**src/rtl/instr_fetch_unit_pkg.sv**
```systemverilog
// Shared CPU constants for the fetch sequencer: FSM state encoding and
// the default first-fetch address.
package instr_fetch_unit_pkg;

    // Fetch FSM encoding, kept as plain 2-bit constants for older tools
    localparam logic [1:0] ST_IDLE  = 2'd0;
    localparam logic [1:0] ST_FLUSH = 2'd1;
    localparam logic [1:0] ST_REQ   = 2'd2;
    localparam logic [1:0] ST_HOLD  = 2'd3;

    localparam logic [15:0] RESET_PC_DEFAULT = 16'h0000;

endpackage

```
**src/rtl/fetch_ir_reg.sv**
```systemverilog
// Instruction register: holds the fetched word together with the address
// it came from. Load-enabled, asynchronously cleared.
module fetch_ir_reg #(
    parameter int AW = 16,
    parameter int DW = 16
) (
    input  logic          clk,
    input  logic          rst,
    input  logic          load,
    input  logic [DW-1:0] d_instr,
    input  logic [AW-1:0] d_pc,
    output logic [DW-1:0] ir_out,
    output logic [AW-1:0] ir_pc
);

    // Capture word and its address together on load
    always_ff @(posedge clk or negedge rst) begin
        if (!rst) begin
            ir_out <= '0;
            ir_pc  <= '0;
        end else if (load) begin
            ir_out <= d_instr;
            ir_pc  <= d_pc;
        end
    end

endmodule

```
**src/rtl/instr_fetch_unit.sv**
```systemverilog
// Fetch sequencer: reads the PC register, requests the instruction word,
// holds it for the decoder over valid/ready and writes back PC+1 or a
// redirect target. mem_req/mem_addr are decoded; everything else is
// registered.
module instr_fetch_unit
    import instr_fetch_unit_pkg::*;
#(
    parameter int            AW       = 16,
    parameter int            DW       = 16,
    parameter logic [AW-1:0] RESET_PC = AW'(RESET_PC_DEFAULT)
) (
    input  logic          clk,
    input  logic          rst,
    input  logic [AW-1:0] pc_in,
    output logic          pc_load,
    output logic [AW-1:0] pc_next,
    output logic          mem_req,
    output logic [AW-1:0] mem_addr,
    input  logic          mem_ack,
    input  logic [DW-1:0] mem_rdata,
    input  logic          redirect,
    input  logic [AW-1:0] redirect_pc,
    output logic          ir_valid,
    output logic [DW-1:0] ir_out,
    output logic [AW-1:0] ir_pc,
    input  logic          ir_ready
);

    logic [1:0]    state, state_nxt;
    logic          pc_load_nxt;
    logic [AW-1:0] pc_next_nxt;
    logic          ir_load;

    // Memory request is live for every REQ cycle; the address follows the
    // PC register directly so no extra cycle is spent latching it.
    assign mem_req  = (state == ST_REQ);
    assign mem_addr = pc_in;

    // Next-state / next-PC decode; redirect outranks ack and ready
    always_comb begin
        state_nxt   = state;
        pc_load_nxt = 1'b0;
        pc_next_nxt = pc_next;
        ir_load     = 1'b0;
        if (state == ST_IDLE) begin
            state_nxt   = ST_FLUSH;
            pc_load_nxt = 1'b1;
            pc_next_nxt = RESET_PC;
        end else if (redirect) begin
            // Any ack this cycle is dropped; the word is not captured
            state_nxt   = ST_FLUSH;
            pc_load_nxt = 1'b1;
            pc_next_nxt = redirect_pc;
        end else begin
            case (state)
                ST_FLUSH: state_nxt = ST_REQ;
                ST_REQ: begin
                    if (mem_ack) begin
                        state_nxt   = ST_HOLD;
                        pc_load_nxt = 1'b1;
                        pc_next_nxt = pc_in + AW'(1);
                        ir_load     = 1'b1;
                    end
                end
                ST_HOLD: begin
                    if (ir_ready) state_nxt = ST_REQ;
                end
                default: state_nxt = ST_IDLE;
            endcase
        end
    end

    // State and registered PC-write / valid outputs
    always_ff @(posedge clk or negedge rst) begin
        if (!rst) begin
            state    <= ST_IDLE;
            pc_load  <= 1'b0;
            pc_next  <= RESET_PC;
            ir_valid <= 1'b0;
        end else begin
            state    <= state_nxt;
            pc_load  <= pc_load_nxt;
            pc_next  <= pc_next_nxt;
            ir_valid <= (state_nxt == ST_HOLD);
        end
    end

    fetch_ir_reg #(
        .AW(AW),
        .DW(DW)
    ) u_ir (
        .clk     (clk),
        .rst     (rst),
        .load    (ir_load),
        .d_instr (mem_rdata),
        .d_pc    (pc_in),
        .ir_out  (ir_out),
        .ir_pc   (ir_pc)
    );

endmodule
```
**config.mk**
```make
export PLATFORM = asap7
export DESIGN_NAME = instr_fetch_unit
export DESIGN_NICKNAME = d
export VERILOG_FILES = /design/src/rtl/instr_fetch_unit_pkg.sv /design/src/rtl/fetch_ir_reg.sv /design/src/rtl/instr_fetch_unit.sv
export SDC_FILE = /design/constraint.sdc
export NUM_CORES = 1
export LEC_CHECK = 0
export BUFFER_PORTS_ARGS = -buffer_cell BUFx2_ASAP7_75t_R
export CAP_MARGIN = 20
export CORE_MARGIN = 3
export CORE_UTILIZATION = 50
export CORNER = BC
export DETAILED_ROUTE_END_ITERATION = 16
export PLACE_DENSITY = 0.89
export RECOVER_POWER = 25
export SETUP_SLACK_MARGIN = 10.0
export SYNTH_ARGS = -nofsm -noshare
export SYNTH_HDL_FRONTEND = slang
export SYNTH_SLANG_ARGS = --single-unit
```
**constraint.sdc**
```tcl
# times in ps, capacitances in fF
create_clock -name clk -period 310 [get_ports clk]
set_clock_uncertainty 5 [all_clocks]
set_input_delay 15.5 -clock clk [delete_from_list [all_inputs] [get_ports clk]]
set_output_delay 15.5 -clock clk [all_outputs]
set_load 3 [all_outputs]
```
==> metrics.md, run 1 <==
| Metric | Value |
|---|---|
| Clk root buf | `BUFx2` |
| IO Port Bufs | `119` |
| CTS resizes | `0` |
| Comb pwr share | `0.441` |
| Drt pass-1 iters | `2` |
| H-tree depth | `2` |
| #FFs+latches synth | `52` |
| Largest net degree at the start of global routing | `53` |
| FMAX | `4700 MHz` |
| CP max FO | `25` |
| Drt wl/cell | `2.25 um` |
| Placer congestion estimate | `0.523` |
| Most numerous cell in the Yosys netlist | `INVx1` |
| Hold Slack | `3.29 ps` |
| DPL Wire Length | `954 um` |
| Final hold vios | `0` |
| WS Path Type | `register to register` |
| Setup crit end kind | `register` |
| Boundary Pins | `120` |
| Top routing layer in use | `M5` |
| Synth top area cells | `DFFASRHQNx1, AO21x1, AND3x1` |
| Power Dens Cells | `12,900 nW/um2` |
| Area Overhead vs Synth | `43.5%` |
| Number of max-cap violations | `0` |
| Reg2reg path depth | `4` |
| RSZ-0062 raised after global routing | `no` |
| Syn Area/Cell | `0.139 um2` |
| Syn Inst Count | `281` |
| Final net count | `562` |
| Clk network pwr share | `0.146` |
| Outcome | `finished, final reports clean` |
| Util after Layout | `0.760` |
| CP max stage cell | `DFFASRHQNx1` |
| Die Y | `14.8 um` |
| TritonCTS clock tree | `done` |
| Layout Cells excl Fill | `571` |
| Die area | `220 um2` |
| Endpoints failing setup | `0` |
| Worst-Margin Slew | `169 ps` |
| Final slew viol count | `0` |
| Post-route ant nets | `0` |
| Final setup TNS | `0 ps` |
| Detailed router's first-iteration violation count | `118` |
| First-pass GRT wire length | `1920 um` |
| Initial core utilization | `0.530` |
| Net Switching | `0.000275 W` |
| R2R Path Start | `state[0]` |
| Clock latency on the worst-skew pair | `41 ps` |
| Startpoint Class | `register` |
| Netlist cell types | `26` |
| Ratio of cells with drive above 1 in the final layout | `0.472` |
| Number of remaining DRC errors | `0` |
| Flop pwr share | `0.413` |
| Placement Setup Slack | `108 ps` |
| Synth warn | `1` |
| # rows | `31` |
| Internal power | `0.000449 W` |
| Cell area after synthesis | `39.0 um2` |
| Switching Share | `0.380` |
| RR Endpoint | `u_ir.ir_pc[3]` |
| Drt via density | `6.26` |
| Worst Setup SP | `state[0]` |
| Critical path, cell by cell | `AND2x2, NAND2x1, BUFx3, OA21x2` |
| Fin crit share | `0.686` |
| Final setup margin | `97.3 ps` |
| Cell family with most CP delay | `simple AND/OR/NAND/NOR gates` |
| TritonCTS buffer count | `5` |
| M4 WL | `219 um` |
| Core area | `73.7 um2` |
| Sequential area share after synthesis | `0.505` |
| Peak supply drop | `0.00368 V` |
| Via count of the first global-routing pass | `3,317` |
| Vias | `3,573` |
| Dpl cells | `487` |
| Crit path to | `u_ir.ir_pc[3]` |
| GR Overflow Total | `0` |
| Synth area leader | `DFFASRHQNx1` |
| Wl on M2 | `395 um` |
| WL final | `1290 um` |
| Chip width | `14.8 um` |
| R2R Setup Slk | `97 ps` |
| Post-synth top flop | `DFFASRHQNx1` |
| Ant. Diodes | `0` |
| Leak | `26.2 nW` |
| CTS sink count | `52` |
| Gr usage total | `0.0677` |
| Commonest cells post-synth | `INVx1, DFFASRHQNx1, AO21x1, AND3x1, BUFx2` |
| Min Tclk post-route | `213 ps` |
| Critical Path RT | `335 ps` |
| Critical Path Max Stage Delay | `58 ps` |
| Worst path buffer plus inverter count | `1` |
| Slew headroom | `0.472` |
| Class of the worst hold path | `input pin to register` |
| Share of flip-flops with an asynchronous set or reset | `1.00` |
| WP depth | `4` |
| Crit path DAT | `238 ps` |
| CTS clk-pin slew, worst paths | `33 ps` |
| Synth top area share | `0.505` |
| Post-CTS setup buffer count | `0` |
| M3 routed WL | `599 um` |
| Clock buffer depth | `2` |
## sequential cells by signal, indices dropped and copies added (netlist names)
register,count
pc_load,1
state,2
pc_next,16
u_ir.ir_pc,16
ir_valid,1
u_ir.ir_out,16
## stage by stage
stage                     power, W  cell area, um2
after global placement    0.000597            49.9
after global routing      0.000750            56.0
after floorplan           0.000489            41.2
after detailed placement  0.000601            49.9
final                     0.000724            56.0
after CTS                 0.000722            55.7
## worst min-delay path by stage
stage,startpoint,to,slack [ps],cells past startpoint
floorplan,rst,ir_valid,-6,0
global placement,redirect_pc[14],pc_next[14],29,2
detailed placement,redirect_pc[12],pc_next[12],29,2
CTS,redirect_pc[2],pc_next[2],0.3,4
global route,redirect_pc[6],pc_next[6],2,4
finish,redirect_pc[11],pc_next[11],3,4
## cell type report
| cell class | instances | area [um2] |
|---|---|---|
| clock buffers | 5 | 0.365 |
| clock inverters | 2 | 0.146 |
| fillers | 373 | 17.7 |
| inverters | 53 | 2.32 |
| multi-input cells | 146 | 14.8 |
| flip-flops and latches | 52 | 19.7 |
| well taps | 62 | 1.81 |
| tie cells | 52 | 2.27 |
| repair buffers | 199 | 14.6 |
## placed cells by master, fill, tap and decap left out
| cell | Yosys | final |
|---|---|---|
| DFFASRHQNx1 | 52 | 52 |
| XOR2x1 | 2 | 2 |
| AO21x1 | 45 | 45 |
| XNOR2x1 | 1 | 1 |
| AO32x1 | 7 | 7 |
| OR3x1 | 1 | 1 |
| OA211x2 | 1 | 1 |
| OAI21x1 | 2 | 2 |
| BUFx2 | 29 | 201 |
| AND4x1 | 1 | 1 |
| XNOR2x2 | 3 | 3 |
| NOR2x1 | 5 | 5 |
| NAND2x1 | 6 | 6 |
| AND5x1 | 1 | 1 |
| INVx3 | 0 | 2 |
| AO222x2 | 3 | 3 |
| AND2x4 | 1 | 1 |
| AOI21x1 | 1 | 1 |
| INVx1 | 53 | 53 |
| TIEHIx1 | 1 | 52 |
| OA21x2 | 8 | 8 |
| AOI211x1 | 1 | 1 |
| XOR2x2 | 7 | 7 |
| AO22x1 | 2 | 2 |
| BUFx3 | 0 | 3 |
| AND2x2 | 8 | 8 |
| AND3x1 | 37 | 37 |
| AND4x2 | 3 | 3 |
## worst reg2reg max path, delay by kind of cell (launching register included)
family,cells,stage delay (ps)
AO/OA/AOI/OAI,1,31
buffers and inverters,1,34
AND/OR/NAND/NOR,2,73
flip-flops,1,58
## cell families (layout without fill, tap and decap cells)
logic type | Yosys count | count (layout) | share of synthesized area
AO/OA/AOI/OAI | 70 | 70 | 0.179
XOR/XNOR | 13 | 13 | 0.0546
buffers and inverters | 82 | 259 | 0.114
flip-flops | 52 | 52 | 0.505
other | 1 | 52 | 0.00112
AND/OR/NAND/NOR | 63 | 63 | 0.146
## per-layer routing
metal,vias to the layer above,GRT usage
M1,1305,-
M2,1871,0.130
M3,334,0.132
M4,63,0.0466
M5,0,0.0225
M6,0,0
M7,-,0
## repair_timing
item / CTS / global route
hold buffers: 73 / 4
endpoints found under the hold margin: 54 / 4
setup endpoints to repair: 0 / 0
## power groups by stage
stage	clock network, W	logic (W)	registers [W]
global route	0.000112	0.000336	0.000302
CTS	0.000105	0.000318	0.000299
finish	0.000106	0.000319	0.000299
global placement	0	0.000293	0.000304
detailed placement	0	0.000296	0.000305
floorplan	0	0.000187	0.000303
Power figures use the tool's default switching activity.
==> inputs of run 2 (changes only) <==
==> constraint.sdc (replaced) <==
# times in ps, capacitances in fF
create_clock -name clk -period 220 [get_ports clk]
set_clock_uncertainty 5 [all_clocks]
set_input_delay 11 -clock clk [delete_from_list [all_inputs] [get_ports clk]]
set_output_delay 11 -clock clk [all_outputs]
set_load 3 [all_outputs]
==> run 2 against run 1 <==
Compared with the run above: first-iteration DRC count decreased by 26%; sequential share of layout area is 1.3 points lower; global-route usage grew 0.24 points; worst setup slack lost 72 ps; register-to-register slack worse by 72 ps; wire length grew 4.0%; clock power grew 67%; sequential cell count unchanged; power up 46%; maximum frequency is 9.3% higher; largest cell class unchanged.
==> metrics.md, run 2 (same netlist as run 1, synthesis figures left out) <==
| Metric | Value |
|---|---|
| Ratio of cells with drive above 1 in the final layout | `0.499 (was 0.472)` |
| Fin crit share | `0.884 (was 0.686)` |
| Clk root buf | `BUFx2 (unchanged)` |
| RSZ-0062 raised after global routing | `no (unchanged)` |
| TritonCTS clock tree | `done (unchanged)` |
| Fillers | `329 (was 373)` |
| TritonCTS buffer count | `5 (unchanged)` |
| Critical Path Max Stage Delay | `57 ps (was 58 ps)` |
| Class of the worst hold path | `input pin to register (unchanged)` |
| IO Port Bufs | `119 (unchanged)` |
| WL final | `1340 um (was 1290 um)` |
| Commonest non-fill, non-tap cell in the layout | `BUFx2 (unchanged)` |
| Die Y | `14.8 um (unchanged)` |
| Drt via density | `6.23 (was 6.26)` |
| Leak | `27.7 nW (was 26.2 nW)` |
| CTS resizes | `0 (unchanged)` |
| Placer congestion estimate | `0.525 (was 0.523)` |
| Util after Layout | `0.790 (was 0.760)` |
| Worst path buffer plus inverter count | `2 (was 1)` |
| Post-route ant nets | `0 (unchanged)` |
| Total power | `0.00106 W (was 0.000724 W)` |
| Number of remaining DRC errors | `0 (unchanged)` |
| Internal power | `0.000663 W (was 0.000449 W)` |
| Ant. Diodes | `0 (unchanged)` |
| Layout Cells excl Fill | `599 (was 571)` |
| Clock latency on the worst-skew pair | `42 ps (was 41 ps)` |
| Biggest regs | `pc_next x16, u_ir.ir_out x16, u_ir.ir_pc x16 (unchanged)` |
| Final hold vios | `0 (unchanged)` |
| Startpoint Class | `register (unchanged)` |
| Post-CTS setup buffer count | `0 (unchanged)` |
| R2R Setup Slk | `25 ps (was 97 ps)` |
| Chip width | `14.8 um (unchanged)` |
| Final slew viol count | `0 (unchanged)` |
| # rows | `31 (unchanged)` |
| Register area | `19.7 um2 (unchanged)` |
| Power Dens Cells | `18,200 nW/um2 (was 12,900 nW/um2)` |
| Largest net degree at the start of global routing | `53 (unchanged)` |
| Via count of the first global-routing pass | `3,537 (was 3,317)` |
| Critical Path RT | `245 ps (was 335 ps)` |
| Gr usage total | `0.0701 (was 0.0677)` |
| Peak supply drop | `0.00463 V (was 0.00368 V)` |
| Worst-Margin Slew | `172 ps (was 169 ps)` |
| Slew headroom | `0.462 (was 0.472)` |
| Crit path DAT | `220 ps (was 238 ps)` |
| Final setup TNS | `0 ps (unchanged)` |
| Die area | `220 um2 (unchanged)` |
| Post-CTS Hold Buffers | `100 (was 73)` |
| Comb pwr share | `0.436 (was 0.441)` |
| CP max FO | `12 (was 25)` |
| First-pass GRT wire length | `2000 um (was 1920 um)` |
| CTS sink count | `52 (unchanged)` |
| Switching Share | `0.374 (was 0.380)` |
| Endpoints failing setup | `0 (unchanged)` |
| Core area | `73.7 um2 (unchanged)` |
| Drt wl/cell | `2.23 um (was 2.25 um)` |
| Outcome | `finished, final reports clean (unchanged)` |
| Cell family with most CP delay | `flip-flops (was simple AND/OR/NAND/NOR gates)` |
| H-tree depth | `2 (unchanged)` |
| Boundary Pins | `120 (unchanged)` |
| FMAX | `5140 MHz (was 4700 MHz)` |
| CP max stage cell | `DFFASRHQNx1 (unchanged)` |
| WS Path Type | `register to register (unchanged)` |
| Detailed router's first-iteration violation count | `87 (was 118)` |
| Initial core utilization | `0.530 (unchanged)` |
| Dpl cells | `490 (was 487)` |
| Setup crit end kind | `register (unchanged)` |
| Vias | `3,730 (was 3,573)` |
| Flop pwr share | `0.397 (was 0.413)` |
| Drt pass-1 iters | `4 (was 2)` |
| Clock buffer depth | `2 (unchanged)` |
| Most frequent cells in the layout | `BUFx2, INVx1, DFFASRHQNx1, TIEHIx1, AO21x1 (unchanged)` |
| Min Tclk post-route | `195 ps (was 213 ps)` |
| CTS clk-pin slew, worst paths | `36 ps (was 33 ps)` |
| Area Overhead vs Synth | `49.2% (was 43.5%)` |
| Final net count | `589 (was 562)` |
| Number of max-cap violations | `0 (unchanged)` |
| Area of the multi-input gates | `14.8 um2 (unchanged)` |
| CP most frequent cell | `AND2x2` |
| Critical path, cell by cell | `AND2x2, BUFx3, AND2x2, AO222x2, BUFx2 (was AND2x2, NAND2x1, BUFx3, OA21x2)` |
| DPL Wire Length | `969 um (was 954 um)` |
| GR Overflow Total | `0 (unchanged)` |
| Net Switching | `0.000397 W (was 0.000275 W)` |
| Clk network pwr share | `0.167 (was 0.146)` |
[run 2: final cells by class]
type,count,area share
Timing Repair Buffer,226,0.284
Clock buffer,6,0.00927
Tap cell,62,0.0311
Inverter,53,0.0398
Tie cell,52,0.0391
Multi-Input combinational cell,146,0.255
Clock inverter,2,0.00301
Sequential cell,52,0.339
[run 2: power groups by stage]
| stage | clock network, W | registers [W] | logic, W |
|---|---|---|---|
| after floorplan | 0 | 0.000426 | 0.000263 |
| after global placement | 0 | 0.000428 | 0.000414 |
| after detailed placement | 0 | 0.000430 | 0.000419 |
| after CTS | 0.000178 | 0.000421 | 0.000462 |
| after global routing | 0.000187 | 0.000424 | 0.000485 |
| final | 0.000177 | 0.000421 | 0.000462 |
[run 2: layer usage]
metal  global-route usage  routed length (um)  part of all wire
M2                  0.129                 393              0.29
M3                  0.138                 622              0.46
M4                 0.0491                 234              0.17
M5                 0.0270                  87             0.065
M6                      0                   0                 0
M7                      0                   0                 0
[run 2: worst paths after layout]
| check | start | endpoint | cells past startpoint |
|---|---|---|---|
| max | state[0] | pc_next[15] | 5 |
| min | pc_in[0] | u_ir.ir_pc[0] | 4 |
| max reg2reg | state[0] | pc_next[15] | 5 |
| min reg2reg | pc_next[9] | pc_next[9] | 1 |
| max in group asynchronous | rst | pc_next[15] | 2 |
| min in group asynchronous | rst | u_ir.ir_out[10] | 2 |
[run 2: metrics by stage]
stage / instance area, um2 / worst slack [ps] / hold slack [ps]
CTS: 58.1 / 28.6 / 0.821
detailed placement: 50.1 / 40.1 / 24.8
finish: 58.2 / 25.5 / 1.77
global route: 58.2 / 22.6 / 0.542
floorplan: 41.2 / 44.5 / -10.9
global placement: 50.1 / 43.4 / 24.6
[run 2: worst min-delay path, stage by stage]
cell and delay [ps]:
BUFx2 11, BUFx2 18, AND3x1 13, AO21x1 12
==> inputs of run 3 (changes only) <==
--- a/config.mk
+++ b/config.mk
@@ -11,6 +11,7 @@
 export CORE_UTILIZATION = 50
 export CORNER = BC
 export DETAILED_ROUTE_END_ITERATION = 16
+export GPL_TIMING_DRIVEN = 0
 export PLACE_DENSITY = 0.89
 export RECOVER_POWER = 25
 export SETUP_SLACK_MARGIN = 10.0
==> run 3 against run 2 <==
Compared with the run above: sequential share of layout area fell by 0.39 points; worst setup slack worse by 7.6 ps; combinational power about the same; highest routed layer unchanged; first-iteration DRC count increased by 17%; global-route usage decreased by 0.28 points; largest power group unchanged.
==> metrics.md, run 3 (same netlist as run 1, synthesis figures left out) <==
| Metric | Value |
|---|---|
| Cell family with most CP delay | `compound AO/OA/AOI/OAI gates (was flip-flops)` |
| Dpl cells | `512 (was 490)` |
| Area Overhead vs Synth | `51.0% (was 49.2%)` |
| Post-route ant nets | `0 (unchanged)` |
| Worst path buffer plus inverter count | `2 (unchanged)` |
| Critical path, cell by cell | `AND2x2, OA21x2, BUFx2, AO32x1, AO21x1, BUFx2 (was AND2x2, BUFx3, AND2x2, AO222x2, BUFx2)` |
| Detailed router's first-iteration violation count | `102 (was 87)` |
| Startpoint Class | `register (unchanged)` |
| Vias | `3,661 (was 3,730)` |
| Ant. Diodes | `0 (unchanged)` |
| Post-CTS setup buffer count | `0 (unchanged)` |
| Fin crit share | `0.919 (was 0.884)` |
| Final net count | `600 (was 589)` |
| Boundary Pins | `120 (unchanged)` |
| Core area | `73.7 um2 (unchanged)` |
| Commonest non-fill, non-tap cell in the layout | `BUFx2 (unchanged)` |
| Critical Path Max Stage Delay | `58 ps (was 57 ps)` |
| Critical Path RT | `255 ps (was 245 ps)` |
| Endpoints failing setup | `0 (unchanged)` |
| Ratio of cells with drive above 1 in the final layout | `0.509 (was 0.499)` |
| Final hold vios | `0 (unchanged)` |
| Setup crit end kind | `register (unchanged)` |
| H-tree depth | `2 (unchanged)` |
| Number of max-cap violations | `0 (unchanged)` |
| Chip width | `14.8 um (unchanged)` |
| Register area | `19.7 um2 (unchanged)` |
| Worst-Margin Slew | `174 ps (was 172 ps)` |
| GR Overflow Total | `0 (unchanged)` |
| Crit path DAT | `237 ps (was 220 ps)` |
| Gr usage total | `0.0673 (was 0.0701)` |
| DPL Wire Length | `964 um (was 969 um)` |
| CP most frequent cell | `BUFx2 (was AND2x2)` |
| Min Tclk post-route | `202 ps (was 195 ps)` |
| Initial core utilization | `0.530 (unchanged)` |
| Drt wl/cell | `2.09 um (was 2.23 um)` |
| Largest net degree at the start of global routing | `53 (unchanged)` |
| TritonCTS clock tree | `done (unchanged)` |
| Final setup TNS | `0 ps (unchanged)` |
| IO Port Bufs | `118 (was 119)` |
| # rows | `31 (unchanged)` |
| Hold Slack | `1.57 ps (was 1.77 ps)` |
| Util after Layout | `0.800 (was 0.790)` |
| Via count of the first global-routing pass | `3,521 (was 3,537)` |
| WL final | `1270 um (was 1340 um)` |
| Leak | `28.1 nW (was 27.7 nW)` |
| Layout Cells excl Fill | `610 (was 599)` |
| Drt pass-1 iters | `3 (was 4)` |
| CTS resizes | `0 (unchanged)` |
| CTS sink count | `52 (unchanged)` |
| Power Dens Cells | `17,900 nW/um2 (was 18,200 nW/um2)` |
| Placer congestion estimate | `0.536 (was 0.525)` |
| CP max FO | `10 (was 12)` |
| Most frequent cells in the layout | `BUFx2, INVx1, DFFASRHQNx1, TIEHIx1, AO21x1 (unchanged)` |
| CP max stage cell | `DFFASRHQNx1 (unchanged)` |
| Area of the multi-input gates | `14.8 um2 (unchanged)` |
| First-pass GRT wire length | `1930 um (was 2000 um)` |
| Die Y | `14.8 um (unchanged)` |
| CTS clk-pin slew, worst paths | `33 ps (was 36 ps)` |
| RSZ-0062 raised after global routing | `no (unchanged)` |
| Class of the worst hold path | `input pin to register (unchanged)` |
| Clock latency on the worst-skew pair | `41 ps (was 42 ps)` |
| Clock buffer depth | `2 (unchanged)` |
| FMAX | `4950 MHz (was 5140 MHz)` |
| Slew headroom | `0.455 (was 0.462)` |
| Outcome | `finished, final reports clean (unchanged)` |
| Clk root buf | `BUFx2 (unchanged)` |
| Biggest regs | `pc_next x16, u_ir.ir_out x16, u_ir.ir_pc x16 (unchanged)` |
| Fillers | `337 (was 329)` |
| Drt via density | `6.00 (was 6.23)` |
| Number of remaining DRC errors | `0 (unchanged)` |
| Post-CTS Hold Buffers | `86 (was 100)` |
| Peak supply drop | `0.00451 V (was 0.00463 V)` |
| Die area | `220 um2 (unchanged)` |
| Final slew viol count | `0 (unchanged)` |
| WS Path Type | `register to register (unchanged)` |
| TritonCTS buffer count | `5 (unchanged)` |
## run 3: cell count changes in the layout (fill, tap and decap cells not counted), sizes merged
cell	previous run	this run
INV	55	53
BUF	232	245
## run 3: area by class of cell
type                    count  share of cell area
plain buffers              29              0.0359
clock buffers               8              0.0116
inverters                  53              0.0394
multi-input cells         146               0.252
flip-flops and latches     52               0.335
well taps                  62              0.0307
tie cells                  52              0.0386
repair buffers            208               0.257
## run 3: report_power, final
group | leakage [nW] | switching, W | internal, W
logic | 21.8 | 0.000252 | 0.000213
registers | 5.83 | 0.0000255 | 0.000395
clock network | 0.457 | 0.000104 | 0.0000630
total | 28.1 | 0.000381 | 0.000671
## run 3: path summary, 6_finish.rpt
check / cells past startpoint / slack [ps] / endpoint / start
worst max-delay path: 6 / 18 / pc_next[6] / state[0]
worst min-delay path: 4 / 2 / u_ir.ir_pc[6] / pc_in[6]
worst max register to register: 6 / 18 / pc_next[6] / state[0]
worst min register to register: 1 / 35 / pc_next[9] / pc_next[9]
max in group asynchronous: 2 / 169 / pc_next[15] / rst
min in group asynchronous: 2 / 2 / u_ir.ir_out[10] / rst
## run 3: per-layer routing
layer  vias up  part of all wire  GRT usage  wire length (um)
M6           0                 0          0                 0
M2        1897              0.31      0.128               398
M7           -                 0          0                 0
M5           0             0.071     0.0303                91
M4          61              0.17     0.0482               212
M3         324              0.45      0.125               572
M1        1379                 -          -                 -
## run 3: worst reg2reg max path: cells and delay by family (launching register included)
family | cells | stage delay (ps)
compound gates | 3 | 68
flops | 1 | 58
simple gates | 1 | 32
buf+inv | 2 | 37
## run 3: stage by stage
stage | total power [W] | worst slack, ps | area, um2
CTS | 0.00105 | 18.9 | 58.6
global route | 0.00109 | 13.2 | 58.9
detailed placement | 0.000855 | 31.6 | 51.7
finish | 0.00105 | 17.9 | 58.9
global placement | 0.000850 | 33.9 | 51.7
floorplan | 0.000689 | 44.5 | 41.2
